### src/rtl/muldiv_pkg.sv
// muldiv_pkg: shared op encodings, FSM states and widths for the multiply/divide unit
package muldiv_pkg;
  localparam int DATA_W = 32;
  localparam int CNT_W = $clog2(DATA_W) + 1;
  typedef enum logic [2:0] {
    OP_MULT  = 3'd0,
    OP_MULTU = 3'd1,
    OP_DIV   = 3'd2,
    OP_DIVU  = 3'd3,
    OP_MFHI  = 3'd4,
    OP_MFLO  = 3'd5,
    OP_MTHI  = 3'd6,
    OP_MTLO  = 3'd7
  } op_e;
  typedef enum logic [1:0] {IDLE, RUN, FIX} state_e;
endpackage

### src/rtl/muldiv_core.sv
// muldiv_core: unsigned shift-add multiply / restoring divide, one bit per step
module muldiv_core #(
  parameter int W = 32
) (
  input  logic         clk,
  input  logic         reset,
  input  logic         load,
  input  logic         step,
  input  logic         div,
  input  logic [W-1:0] a,
  input  logic [W-1:0] b,
  output logic [W-1:0] hi,
  output logic [W-1:0] lo
);
  logic [W-1:0] d;
  logic [W:0]   sum;
  logic [W:0]   sh;
  logic         fit;
  always_comb begin
    sum = {1'b0, hi} + (lo[0] ? {1'b0, d} : '0);
    sh  = {hi, lo[W-1]};
    fit = sh >= {1'b0, d};
  end
  always_ff @(posedge clk) begin
    if (reset) begin
      hi <= '0;
      lo <= '0;
      d  <= '0;
    end else if (load) begin
      hi <= '0;
      lo <= a;
      d  <= b;
    end else if (step) begin
      hi <= div ? (fit ? sh[W-1:0] - d : sh[W-1:0]) : sum[W:1];
      lo <= div ? {lo[W-2:0], fit} : {sum[0], lo[W-1:1]};
    end
  end
endmodule

### src/rtl/muldiv_unit.sv
// muldiv_unit: iterative MULT/DIV with HI/LO registers and pipeline stall request
module muldiv_unit
  import muldiv_pkg::*;
#(
  parameter int W = DATA_W
) (
  input  logic         clk,
  input  logic         reset,
  input  logic         op_valid,
  input  logic [2:0]   op,
  input  logic         flush,
  input  logic [W-1:0] rs_val,
  input  logic [W-1:0] rt_val,
  output logic         busy,
  output logic         stall,
  output logic [W-1:0] hi,
  output logic [W-1:0] lo,
  output logic [W-1:0] rd_data
);
  state_e           state, next;
  logic [CNT_W-1:0] cnt;
  logic             neg_q, neg_r, is_div;
  logic             issue, idle, start, sgn;
  logic [W-1:0]     abs_a, abs_b, core_hi, core_lo;
  logic [2*W-1:0]   prod;
  always_comb begin
    issue   = op_valid && !flush;
    idle    = state == IDLE;
    busy    = !idle;
    stall   = busy && issue;
    start   = issue && idle && !op[2];
    sgn     = !op[2] && !op[0];
    abs_a   = (sgn && rs_val[W-1]) ? -rs_val : rs_val;
    abs_b   = (sgn && rt_val[W-1]) ? -rt_val : rt_val;
    prod    = {core_hi, core_lo};
    rd_data = op == OP_MFHI ? hi : op == OP_MFLO ? lo : '0;
    next    = idle ? (start ? RUN : IDLE) : state == RUN ? (cnt == CNT_W'(1) ? FIX : RUN) : IDLE;
  end
  always_ff @(posedge clk) begin
    if (reset) state <= IDLE;
    else state <= next;
  end
  always_ff @(posedge clk) begin
    if (reset) begin
      cnt    <= '0;
      hi     <= '0;
      lo     <= '0;
      neg_q  <= 1'b0;
      neg_r  <= 1'b0;
      is_div <= 1'b0;
    end else begin
      if (start) begin
        cnt    <= CNT_W'(W);
        // a zero divisor yields all-ones quotient regardless of signs
        neg_q  <= sgn && (rs_val[W-1] ^ rt_val[W-1]) && !(op[1] && rt_val == '0);
        neg_r  <= sgn && rs_val[W-1];
        is_div <= op[1];
      end
      if (state == RUN) cnt <= cnt - CNT_W'(1);
      if (issue && idle && op == OP_MTHI) hi <= rs_val;
      if (issue && idle && op == OP_MTLO) lo <= rs_val;
      if (state == FIX) begin
        if (is_div) begin
          lo <= neg_q ? -core_lo : core_lo;
          hi <= neg_r ? -core_hi : core_hi;
        end else begin
          {hi, lo} <= neg_q ? -prod : prod;
        end
      end
    end
  end
  muldiv_core #(.W(W)) u_core (
    .clk(clk),
    .reset(reset),
    .load(start),
    .step(state == RUN),
    .div(op[1] && start ? 1'b1 : (start ? 1'b0 : is_div)),
    .a(abs_a),
    .b(abs_b),
    .hi(core_hi),
    .lo(core_lo)
  );
endmodule

### config.mk
export PLATFORM = asap7
export DESIGN_NAME = muldiv_unit
export DESIGN_NICKNAME = d
export VERILOG_FILES = /design/src/rtl/muldiv_pkg.sv /design/src/rtl/muldiv_core.sv /design/src/rtl/muldiv_unit.sv
export SDC_FILE = /design/constraint.sdc
export NUM_CORES = 1
export LEC_CHECK = 0
export BUFFER_PORTS_ARGS = -buffer_cell BUFx2_ASAP7_75t_R
export CORE_MARGIN = 1.5
export CORE_UTILIZATION = 40
export CORNER = BC
export DETAILED_ROUTE_END_ITERATION = 6
export HOLD_SLACK_MARGIN = 5.0
export SLEW_MARGIN = 0
export SYNTH_ARGS = -nofsm -noshare
export SYNTH_HDL_FRONTEND = slang
export SYNTH_SLANG_ARGS = --single-unit
### constraint.sdc
# times in ps, capacitances in fF
create_clock -name clk -period 630 [get_ports clk]
set_input_delay 31.5 -clock clk [delete_from_list [all_inputs] [get_ports clk]]
set_output_delay 31.5 -clock clk [all_outputs]
set_load 0.5 [all_outputs]
# Word level (Yosys, flattened, before mapping)
# Cells that the tools add are included.
# W data, S select, Z words.
# word_totals
in_bits	71
out_inout_bits	98
word_cells	78
regBits	171
# classes
n_bitwise	1
reduce_logical	24
magnitude_cmp	1
addsub	8
n_mux	27
n_eq_ne	7
# ops
cell	n
$mux W32	18
$neg A32 Y32	4
$mux W64	1
$neg A64 Y64	1
$add A32 B33 Y33	1
$ge A33 B32 Y1	1
$logic_not A32 Y1	1
$sub A32 B32 Y32	1
$logic_and A1 B1 Y1	13
$eq A3 B3 Y1 const B	4
$mux W6	2
$eq A6 B1 Y1 const B	1
$mux W2	3
$reduce_bool A2 Y1	3
$sub A6 B1 Y6 const B	1
$logic_not A1 Y1	5
$mux W1	3
$eq A2 B1 Y1 const B	1
$eq A2 B2 Y1 const B	1
$logic_not A2 Y1	1
$reduce_or A2 Y1	1
$xor A1 B1 Y1	1

# Longest topological paths before layout
# Gate-level depths: netlist of run 1.
# logic_depth
ltp_word	9
ltp_mapped	18
mapped_depth_nobuf	12

# By module
# A second synthesis of run 1 with hierarchy kept.
# hier_totals
hier_cells	2322
hier_area_um2	273.900
# modules_own_cells
mod	area_per_inst_um2	seq_area_each_um2	cells_per_inst	instances
muldiv_core	160.497	27.994	1370	1
muldiv_unit	113.403	21.870	952	1

# Worst setup path before layout of run 1
# No wires, ideal clock.
# synth_timing
kind	flip-flop to flip-flop
startpoint	register u_core.lo[0]
endpoint	register u_core.hi[19]
arrival_time_ps	457.8
synth_period_minus_slack_ps	467.9
required_time_ps	619.9
setup_ps	10.1
n_path_buf	6
setup_slack_ps	162.1
stages_incl_launch_ff	19
cell_sequence	DFFHQNx1 BUFx2 BUFx2 BUFx2 BUFx2 BUFx2 BUFx2 OR2x2 FAx1 INVx1 OR4x1 OA21x2 AO31x2 AO21x1 OA21x2 OA211x2 OR2x2 OR4x1 OA211x2
# synth_via
elab_chain_len	3
# synth_lines
item	line_no	text
from (decl)	muldiv_core.sv:13	output logic [W-1:0] lo
from (signal assigned)	muldiv_core.sv:35	lo <= div ? {lo[W-2:0], fit} : {sum[0], lo[W-1:1]};
$mux W32	muldiv_core.sv:20	sum = {1'b0, hi} + (lo[0] ? {1'b0, d} : '0);
$add A32 B33 Y33	muldiv_core.sv:20	
$mux W32	muldiv_core.sv:34	hi <= div ? (fit ? sh[W-1:0] - d : sh[W-1:0]) : sum[W:1];
to (signal assigned)	muldiv_core.sv:34	
to (decl)	muldiv_core.sv:12	output logic [W-1:0] hi,
# No other way between the ends.
# A chain may end at the register's enable or synchronous reset.

# Worst setup path after layout of run 1
# layout_timing
startpoint	register u_core.hi[4]
endpoint	register u_core.hi[12]
# layout_via
elab_chain_len	3
elab_cells_between_ends	5
classes_between	add/sub: 2; order compare: 1; mux: 2
# layout_lines
item	line_no
$sub A32 B32 Y32 or $ge A33 B32 Y1 (tied branches)	muldiv_core.sv:34, muldiv_core.sv:22
$mux W32	muldiv_core.sv:34
$mux W32 *	muldiv_core.sv:34
# Every way passes the cells marked *; elsewhere a longest branch is shown, timed or not.

==> flow_summary_export.csv, run 1 <==
group,metric,value,unit
final_layout,ff_latch_area,49.88,um^2
setup_path,cp.depth,10,
detailed_routing,wl,8825,um
timing,hold_violations,0,
logic_synthesis,post-synth-top-area-cell,"DFFHQNx1",
setup_path,cpPeakStageDelay,80,ps
global_route,grt_max_degree,93,
timing,post-route-period-util,0.7159,
logic_synthesis,synth_fa_ha_area_frac,0.01496,
timing,fin_tns_setup,0,ps
placement,place.detailed.hpwl,6538,um
floorplan,die_y,29.54,um
timing,final-setup-viol-count,0,
setup_path,crit_fanout,30,
timing,rsz0062_at_grt,"false",
floorplan,io_pins,169,
timing,layout_min_cycle_time,451.0,ps
floorplan,coreArea,694.4,um^2
global_route,overflow,0,
logic_synthesis,synth_compound_area_frac,0.3288,
power_and_ir_drop,vdd_ir_drop_max,0.003579,V
logic_synthesis,netlist_top_cells_count,"AO21x1 (262), XNOR2x2 (220), BUFx2 (209)",
logic_synthesis,synth_seq_cells,171,
setup_path,crit_chain,"INVx1, OA211x2, OR4x1, OR3x1, AND2x2, AO21x1, AO21x1, NAND2x1, OA211x2, AOI21x1",
floorplan,dieArea,872.5,um^2
setup_path,r2r_cells,10,
setup_path,critPathKind,"reg -> reg",
final_layout,finalNonFillerCells,2720,
power_and_ir_drop,p_leak,215.7,nW
setup_path,crit_path_top_delay_cell,"AO21x1",
cts,clockRootBuffer,"BUFx8",
cts,clk_path_buf_depth,2,
placement,place_inst,2603,
floorplan,rows,97,
logic_synthesis,synthMostInstantiatedCell,"AO21x1",
cts,numCtsBuffers,17,
global_route,use_m3,0.2240,
placement,gp_congestion,0.6494,
global_route,top_usage_layer,"M2",
worst_hold_path,hold_path_class,"in -> reg",
cts,clock-sinks,171,
detailed_routing,vias,24460,
global_route,grt_use_m4,0.03372,
final_layout,nets,2537,
logic_synthesis,syn_inst,2388,
setup_path,cp.buffers_inverters,1,
cts,cts.clk_slew.worst_paths,14,ps
detailed_routing,drc,0,
logic_synthesis,synth_simple_gate_area_frac,0.2442,
floorplan,start_util,0.4057,
final_layout,drive_above_1_share,0.4550,
final_layout,multi_input_area,209.6,um^2
floorplan,die_w,29.54,um
setup_path,worstSetupEndpointType,"register",
final_layout,area_growth,7.504,%
global_route,grt_pass1_vias,20645,
cts,htreeDepth,4,
timing,fmax,2217,MHz
setup_path,cp_data_arrival_time,506,ps
final_layout,num-fill-cells,3547,
global_route,track_usage,0.1174,
cts,clk_latency,67,ps
logic_synthesis,synth.net_count,2461,
detailed_routing,first_pass_iters,5,
logic_synthesis,yosys-top-cells-area,"DFFHQNx1 (18%), XNOR2x2 (13%), AO21x1 (8.1%)",
timing,slew_headroom,0.03234,
global_route,grtUsagem2,0.2898,
setup_path,cp-start-kind,"register",
logic_synthesis,synthXorXnorAreaFrac,0.1560,
worst_hold_path,min_path_cells,4,
timing,fin_skew,8.610,ps
run_status,status,"finished clean",
cts,post_cts_resized,0,
run,cap_violations,0,
logic_synthesis,netlist_area,281.7,um^2
detailed_routing,routedWlPerCell,3.244,um
cts,cts_tree,"done",
timing,worstMarginPinSlew,309.7,ps
detailed_routing,antenna_left,0,
placement,io_buffer_count,168,
logic_synthesis,async_flop_share,0,
detailed_routing,vias_per_cell,8.993,
logic_synthesis,synth_cell_types,41,
final_layout,post-route-cell-area,302.9,um^2
logic_synthesis,synth_comb_area_leader,"compound AO/OA/AOI/OAI gates",
global_route,grt_pass1_wl,12660,um
power_and_ir_drop,power.total,1.782,mW
logic_synthesis,synth_top_cell_area_share,0.1770,
logic_synthesis,ys_seq_area_frac,0.1770,
logic_synthesis,ys_warn_count,1,
timing,drv_slew,0,
setup_path,required,685,ps
power_and_ir_drop,power_density,5883,nW/um^2
logic_synthesis,synth_ff_type,"DFFHQNx1",
detailed_routing,drt_iter0_markers,614,
placement,placed_area,287.0,um^2
final_layout,diodes,0,
setup_path,crit_family,"compound AO/OA/AOI/OAI gates",
logic_synthesis,syn_avg_cell_area,0.1180,um^2
worst paths after layout:
| kind | start | endpoint | slack [ps] |
|---|---|---|---|
| min reg2reg | cnt[3] | cnt[3] | 46 |
| max | u_core.hi[4] | u_core.hi[12] | 179 |
| min | rs_val[5] | u_core.lo[5] | 12 |
| max reg2reg | u_core.hi[4] | u_core.hi[12] | 179 |
through the flow:
stage	utilization	hold slack, ps	setup WS, ps
2_1_floorplan	-	42.58	162.1
3_3_place_gp	0.4133	44.63	195.5
3_5_place_dp	0.4133	44.84	188.3
4_1_cts	0.4358	5.540	193.8
5_1_grt	0.4361	7.518	176.8
6_report	0.4361	11.60	179.0
power breakdown:
group	total [mW]	internal (mW)	switching, mW
sequential	0.497	0.439	0.0576
clock	0.547	0.316	0.231
combinational	0.738	0.394	0.344
state kept, by name (all words and copies together), names as in the netlist:
signal and cells:
hi 32, lo 32, u_core.d 32, u_core.hi 32
u_core.lo 32, cnt 6, state 2, is_div 1
neg_q 1, neg_r 1
kinds of logic after synthesis:
| logic type | count (synthesis) |
|---|---|
| AOI/OAI and AO/OA | 800 |
| and+or+nand+nor | 744 |
| buffers and inverters | 368 |
| xor gates and xnor gates | 274 |
| DFF | 171 |
| adders and majority gates | 31 |
cells in the final DEF, fill, tap and decap left out, types with 25 or more instances in the layout:
| cell type | n |
|---|---|
| XOR2x2 | 54 |
| NOR2x1 | 65 |
| XNOR2x2 | 220 |
| AOI211x1 | 54 |
| AO221x1 | 43 |
| INVx1 | 157 |
| AND3x1 | 102 |
| OAI22x1 | 36 |
| DFFHQNx1 | 170 |
| OA211x2 | 149 |
| AND4x1 | 47 |
| OR2x2 | 70 |
| AND2x2 | 164 |
| AOI21x1 | 72 |
| OA21x2 | 107 |
| AO21x1 | 262 |
| OAI21x1 | 25 |
| OR3x1 | 90 |
| OR4x1 | 44 |
| BUFx2 | 252 |
| NAND2x1 | 101 |
| MAJx2 | 29 |
area by class of cell:
class                   instances  area share
multi-input cells            1849      0.6921
clock buffers                  20     0.02118
well taps                     243     0.02340
repair buffers                267     0.06557
flip-flops and latches        171      0.1647
inverters                     158     0.02287
clock inverters                12     0.01021
worst min-delay path: stages:
cell and delay, ps:
BUFx2 10, BUFx2 18, XNOR2x2 19, AOI21x1 6
routing by layer:
layer | part of all wire | vias up | wire [um]
M7 | 0.00011 | - | 1
M4 | 0.12 | 204 | 1063
M5 | 0.027 | 2 | 238
M6 | 0 | 2 | 0
M2 | 0.39 | 13591 | 3462
M3 | 0.46 | 1948 | 4059
M1 | - | 8713 | -
what timing repair did:
item,CTS,global route
endpoints found under the hold margin,87,0
hold buffers,84,0
setup buffers,0,0
(Power assumes the default switching activity.)
==> run 2, diff against run 1 <==
Clock period 630 ps to 450 ps, I/O delays scaled along.
==> flow_summary_export.csv, run 2 (synthesis results as in run 1) <==
group,metric,value,unit
power_and_ir_drop,p_leak,223.0,nW
cts,clockRootBuffer,"BUFx8",
final_layout,area_growth,9.937,%
timing,slew_headroom,0.2241,
setup_path,r2r-start,"u_core.hi[4]",
floorplan,dieArea,872.5,um^2
power_and_ir_drop,intPower,1.611,mW
placement,placed_area,291.0,um^2
detailed_routing,vias_per_cell,8.794,
floorplan,die_w,29.54,um
setup_path,crit_path_top_delay_cell,"DFFHQNx1",
global_route,use_m3,0.2303,
power_and_ir_drop,p_seq_frac,0.273,
setup_path,critPathKind,"reg -> reg",
setup_path,crit_fanout,18,
timing,rsz0062_at_grt,"false",
cts,cts_tree,"done",
global_route,grt_max_degree,65,
global_route,grt_use_m4,0.04172,
final_layout,num-fill-cells,3573,
timing,final-setup-viol-count,0,
setup_path,r2r_cells,11,
global_route,track_usage,0.1183,
global_route,grt_pass1_wl,12790,um
placement,gp_congestion,0.6273,
power_and_ir_drop,p_comb_frac,0.421,
cts,cts.clk_slew.worst_paths,13,ps
final_layout,post-route-cell-area,309.7,um^2
floorplan,rows,97,
floorplan,die_y,29.54,um
global_route,grtUsagem2,0.2824,
setup_path,rrSetupSlack,68,ps
timing,fin_skew,7.200,ps
timing,fin_tns_setup,0,ps
setup_path,required,501,ps
global_route,top_usage_layer,"M2",
worst_hold_path,hold_path_class,"in -> reg",
setup_path,cpPeakStageDelay,76,ps
placement,io_buffer_count,168,
cts,postCtsSetupRepairBufs,0,
placement,place.detailed.hpwl,6640,um
power_and_ir_drop,p_switching,0.8849,mW
timing,post-route-period-util,0.8491,
setup_path,startpoint,"u_core.hi[4]",
final_layout,diodes,0,
power_and_ir_drop,switching_share,0.3545,
timing,fin_ws,67.92,ps
floorplan,start_util,0.4057,
final_layout,final_cell_mix,"BUFx2 (298), AO21x1 (262), XNOR2x2 (220)",
final_layout,multi_input_area,209.6,um^2
final_layout,drive_above_1_share,0.4735,
cts,htreeDepth,4,
setup_path,worstSetupEndpointType,"register",
floorplan,io_pins,169,
setup_path,reg2reg_to,"u_core.hi[26]",
power_and_ir_drop,vdd_ir_drop_max,0.005179,V
detailed_routing,first_pass_iters,4,
floorplan,coreArea,694.4,um^2
global_route,overflow,0,
setup_path,crit_chain,"INVx1, OA211x2, OR4x1, OR3x1, AND2x2, AO21x1, AO21x1, BUFx3, OR3x1, OA211x2, OAI22x1",
detailed_routing,wl,8875,um
timing,drv_slew,0,
final_layout,layout_commonest_cell,"BUFx2",
timing,fmax,2617,MHz
setup_path,cp_data_arrival_time,433,ps
final_layout,ff_latch_area,49.88,um^2
power_and_ir_drop,power.total,2.496,mW
setup_path,crit_end,"u_core.hi[26]",
placement,dp_slack,72.84,ps
final_layout,fin_util,0.4460,
detailed_routing,drc,0,
timing,layout_min_cycle_time,382.1,ps
cts,clock-sinks,171,
timing,hold_violations,0,
final_layout,nets,2624,
detailed_routing,routedWlPerCell,3.162,um
run_status,status,"finished clean",
global_route,grt_pass1_vias,21254,
setup_path,cp-start-kind,"register",
cts,clk_path_buf_depth,2,
detailed_routing,drt_iter0_markers,673,
run,cap_violations,0,
detailed_routing,antenna_left,0,
cts,numCtsBuffers,17,
power_and_ir_drop,power_density,8061,nW/um^2
power_and_ir_drop,p_clk_frac,0.305,
cts,clk_latency,66,ps
timing,worstMarginPinSlew,248.3,ps
detailed_routing,vias,24685,
[run 2: how the worst min path moves through the flow]
stage,startpoint,to,cells after the start
floorplan,rt_val[0],u_core.d[0],1
global placement,cnt[3],cnt[3],2
detailed placement,cnt[3],cnt[3],2
CTS,rs_val[11],u_core.lo[11],5
global route,rt_val[6],u_core.d[6],4
finish,rt_val[8],u_core.d[8],5
[run 2: area by class of cell]
class	count	area share
clock buffer	19	0.01996
clock inverter	13	0.009886
inverter	158	0.02236
multi-input combinational	1849	0.6768
sequential	171	0.1610
tap	243	0.02288
timing repair buffer	354	0.08709
[run 2: timing repair]
action,CTS,global route
hold buffers,130,0
endpoints found under the hold margin,118,0
resized for setup,0,0
[run 2: worst max-delay path, delay by kind of cell (launching register included)]
family | cells | cell delay [ps]
buffers and inverters | 2 | 50
DFF | 1 | 76
AOI/OAI and AO/OA | 5 | 117
and+or+nand+nor | 4 | 115
[run 2: metal layers]
layer,vias up,part of all wire,wire length [um]
M7,-,0,0
M6,0,0,0
M5,0,0.024,211
M4,222,0.12,1090
M3,1836,0.47,4166
M2,13740,0.38,3406
M1,8887,-,-
[run 2: through the flow]
stage	hold WS, ps	instances
after detailed placement	44.66	2645
after CTS	5.098	2807
after global routing	5.839	2807
after global placement	44.57	2645
final	8.622	2807
after floorplan	33.58	2388
[run 2: power groups by stage]
stage	logic (mW)	registers [mW]	clock network, mW
3_3_place_gp	1.01	0.699	0
5_1_grt	1.08	0.684	0.787
6_report	1.05	0.683	0.762
3_5_place_dp	1.01	0.699	0
4_1_cts	1.04	0.682	0.768
2_1_floorplan	0.910	0.657	0
==> run 3, diff against run 2 <==
Settings changed: ABC_AREA from default to 1.
Clock period 450 ps to 370 ps, I/O delays scaled along.
==> flow_summary_export.csv, run 3 <==
group,metric,value,unit
run_status,status,"finished clean",
timing,fmax,3006,MHz
global_route,overflow,0,
detailed_routing,vias_per_cell,7.989,
floorplan,die_y,30.28,um
global_route,grt_pass1_wl,14080,um
cts,clock-sinks,171,
logic_synthesis,synth_seq_cells,171,
logic_synthesis,syn_avg_cell_area,0.1070,um^2
floorplan,start_util,0.4044,
logic_synthesis,synth_cell_types,42,
logic_synthesis,synthMostInstantiatedCell,"INVx1",
logic_synthesis,netlist_top_cells_count,"INVx1 (370), AOI21x1 (332), AO21x1 (302)",
detailed_routing,drt_iter0_markers,471,
final_layout,area_growth,11.22,%
timing,layout_min_cycle_time,332.7,ps
placement,gp_congestion,0.6270,
cts,clk_latency,71,ps
placement,dp_slack,41.65,ps
final_layout,diodes,0,
detailed_routing,antenna_left,0,
cts,postCtsSetupRepairBufs,0,
timing,drv_slew,0,
timing,final-setup-viol-count,0,
setup_path,crit_path_top_delay_cell,"DFFHQNx1",
floorplan,io_pins,169,
logic_synthesis,async_flop_share,0,
timing,rsz0062_at_grt,"false",
power_and_ir_drop,p_leak,222.6,nW
setup_path,critPathKind,"reg -> reg",
logic_synthesis,synth_ff_type,"DFFHQNx1",
cts,clk_path_buf_depth,2,
global_route,track_usage,0.1233,
cts,cts_tree,"done",
final_layout,layout_commonest_cell,"INVx1",
run,cap_violations,0,
placement,place.detailed.hpwl,7738,um
setup_path,crit_chain,"INVx1, NAND2x1, INVx1, AOI21x1, OAI21x1, AOI21x1, OAI21x1, OAI21x1, NAND2x2, INVx3, OAI21x1, AOI21x1",
final_layout,drive_above_1_share,0.3018,
logic_synthesis,syn_inst,2784,
timing,hold_violations,0,
final_layout,fin_util,0.4498,
timing,fin_tns_setup,0,ps
setup_path,cp.buffers_inverters,3,
logic_synthesis,netlist_area,297.8,um^2
worst_hold_path,hold_path_class,"in -> reg",
logic_synthesis,synth_top_cell_area_share,0.1675,
detailed_routing,first_pass_iters,4,
power_and_ir_drop,vdd_ir_drop_max,0.006041,V
global_route,grt_max_degree,81,
timing,whs,5.669,ps
global_route,grt_pass1_vias,23644,
timing,post-route-period-util,0.8992,
logic_synthesis,yosys-top-cells-area,"DFFHQNx1 (17%), AOI21x1 (13%), AO21x1 (8.9%)",
cts,cts.clk_slew.worst_paths,12,ps
timing,fin_ws,37.31,ps
cts,clockRootBuffer,"BUFx8",
final_layout,final_cell_mix,"INVx1 (369), BUFx2 (350), AOI21x1 (332)",
logic_synthesis,synth.net_count,2857,
detailed_routing,routedWlPerCell,2.934,um
setup_path,worstSetupEndpointType,"register",
logic_synthesis,post-synth-top-area-cell,"DFFHQNx1",
floorplan,rows,100,
setup_path,required,424,ps
detailed_routing,wl,9678,um
power_and_ir_drop,power.total,3.097,mW
timing,fin_skew,14.66,ps
cts,post_cts_resized,0,
setup_path,cp-start-kind,"register",
floorplan,coreArea,736.3,um^2
cts,htreeDepth,4,
setup_path,cpPeakStageDelay,65,ps
power_and_ir_drop,power_density,9352,nW/um^2
final_layout,nets,3108,
setup_path,crit_family,"compound AO/OA/AOI/OAI gates",
timing,slew_headroom,0.2683,
detailed_routing,vias,26356,
detailed_routing,drc,0,
setup_path,cp_common_cell,"OAI21x1",
setup_path,crit_fanout,21,
placement,io_buffer_count,168,
timing,worstMarginPinSlew,234.1,ps
floorplan,dieArea,917.1,um^2
cts,numCtsBuffers,17,
logic_synthesis,ys_warn_count,1,
cts,cts_hold_buf,176,
logic_synthesis,ys_seq_area_frac,0.1675,
floorplan,die_w,30.28,um
setup_path,cp_data_arrival_time,387,ps
-- run 3: cell families (layout without fill, tap and decap cells) --
family | after synthesis | after routing | share of synthesized area
fa+ha+maj | 4 | 4 | 0.002252
compound gates | 1082 | 1082 | 0.3957
xor+xnor | 130 | 130 | 0.07012
simple gates | 835 | 835 | 0.2610
flops | 171 | 171 | 0.1675
buf+inv | 562 | 826 | 0.1035
-- run 3: metrics by stage --
step                      cells  cell area, um^2
after floorplan            2784            297.8
after detailed placement   3085            309.0
after CTS                  3293            330.7
after global placement     3085            309.0
final                      3299            331.2
after global routing       3299            331.2
-- run 3: worst reg2reg max path, stage by stage, from the launching register on --
cell and delay (ps):
DFFHQNx1 65, INVx1 36, NAND2x1 22, INVx1 10, AOI21x1 15, OAI21x1 14, AOI21x1 13, OAI21x1 13
OAI21x1 19, NAND2x2 35, INVx3 49, OAI21x1 21, AOI21x1 11
-- run 3: final timing paths --
check	start	endpoint	slack (ps)	depth (start not counted)
min	rs_val[16]	u_core.lo[16]	6	6
max	u_core.hi[17]	u_core.hi[10]	37	12
min reg2reg	hi[26]	hi[26]	47	2
max reg2reg	u_core.hi[17]	u_core.hi[10]	37	12
-- run 3: power by group --
part	switching (mW)	total (mW)	internal, mW
sequential	0.0734	0.822	0.749
combinational	0.816	1.39	0.574
clock	0.376	0.884	0.508
-- run 3: routing by layer --
layer / wire length [um] / global-route usage
M6: 3 / 0
M5: 291 / 0.02909
M3: 4831 / 0.2579
M7: 0 / 0
M4: 1045 / 0.03721
M2: 3505 / 0.2730
-- run 3: area by class of cell --
type	instances	area, um^2
fill	3956	405.1
multi-input combinational	2051	217.1
sequential	171	49.86
timing repair buffer	404	30.53
inverter	390	17.39
tap	251	7.319
clock buffer	20	6.094
clock inverter	12	2.829
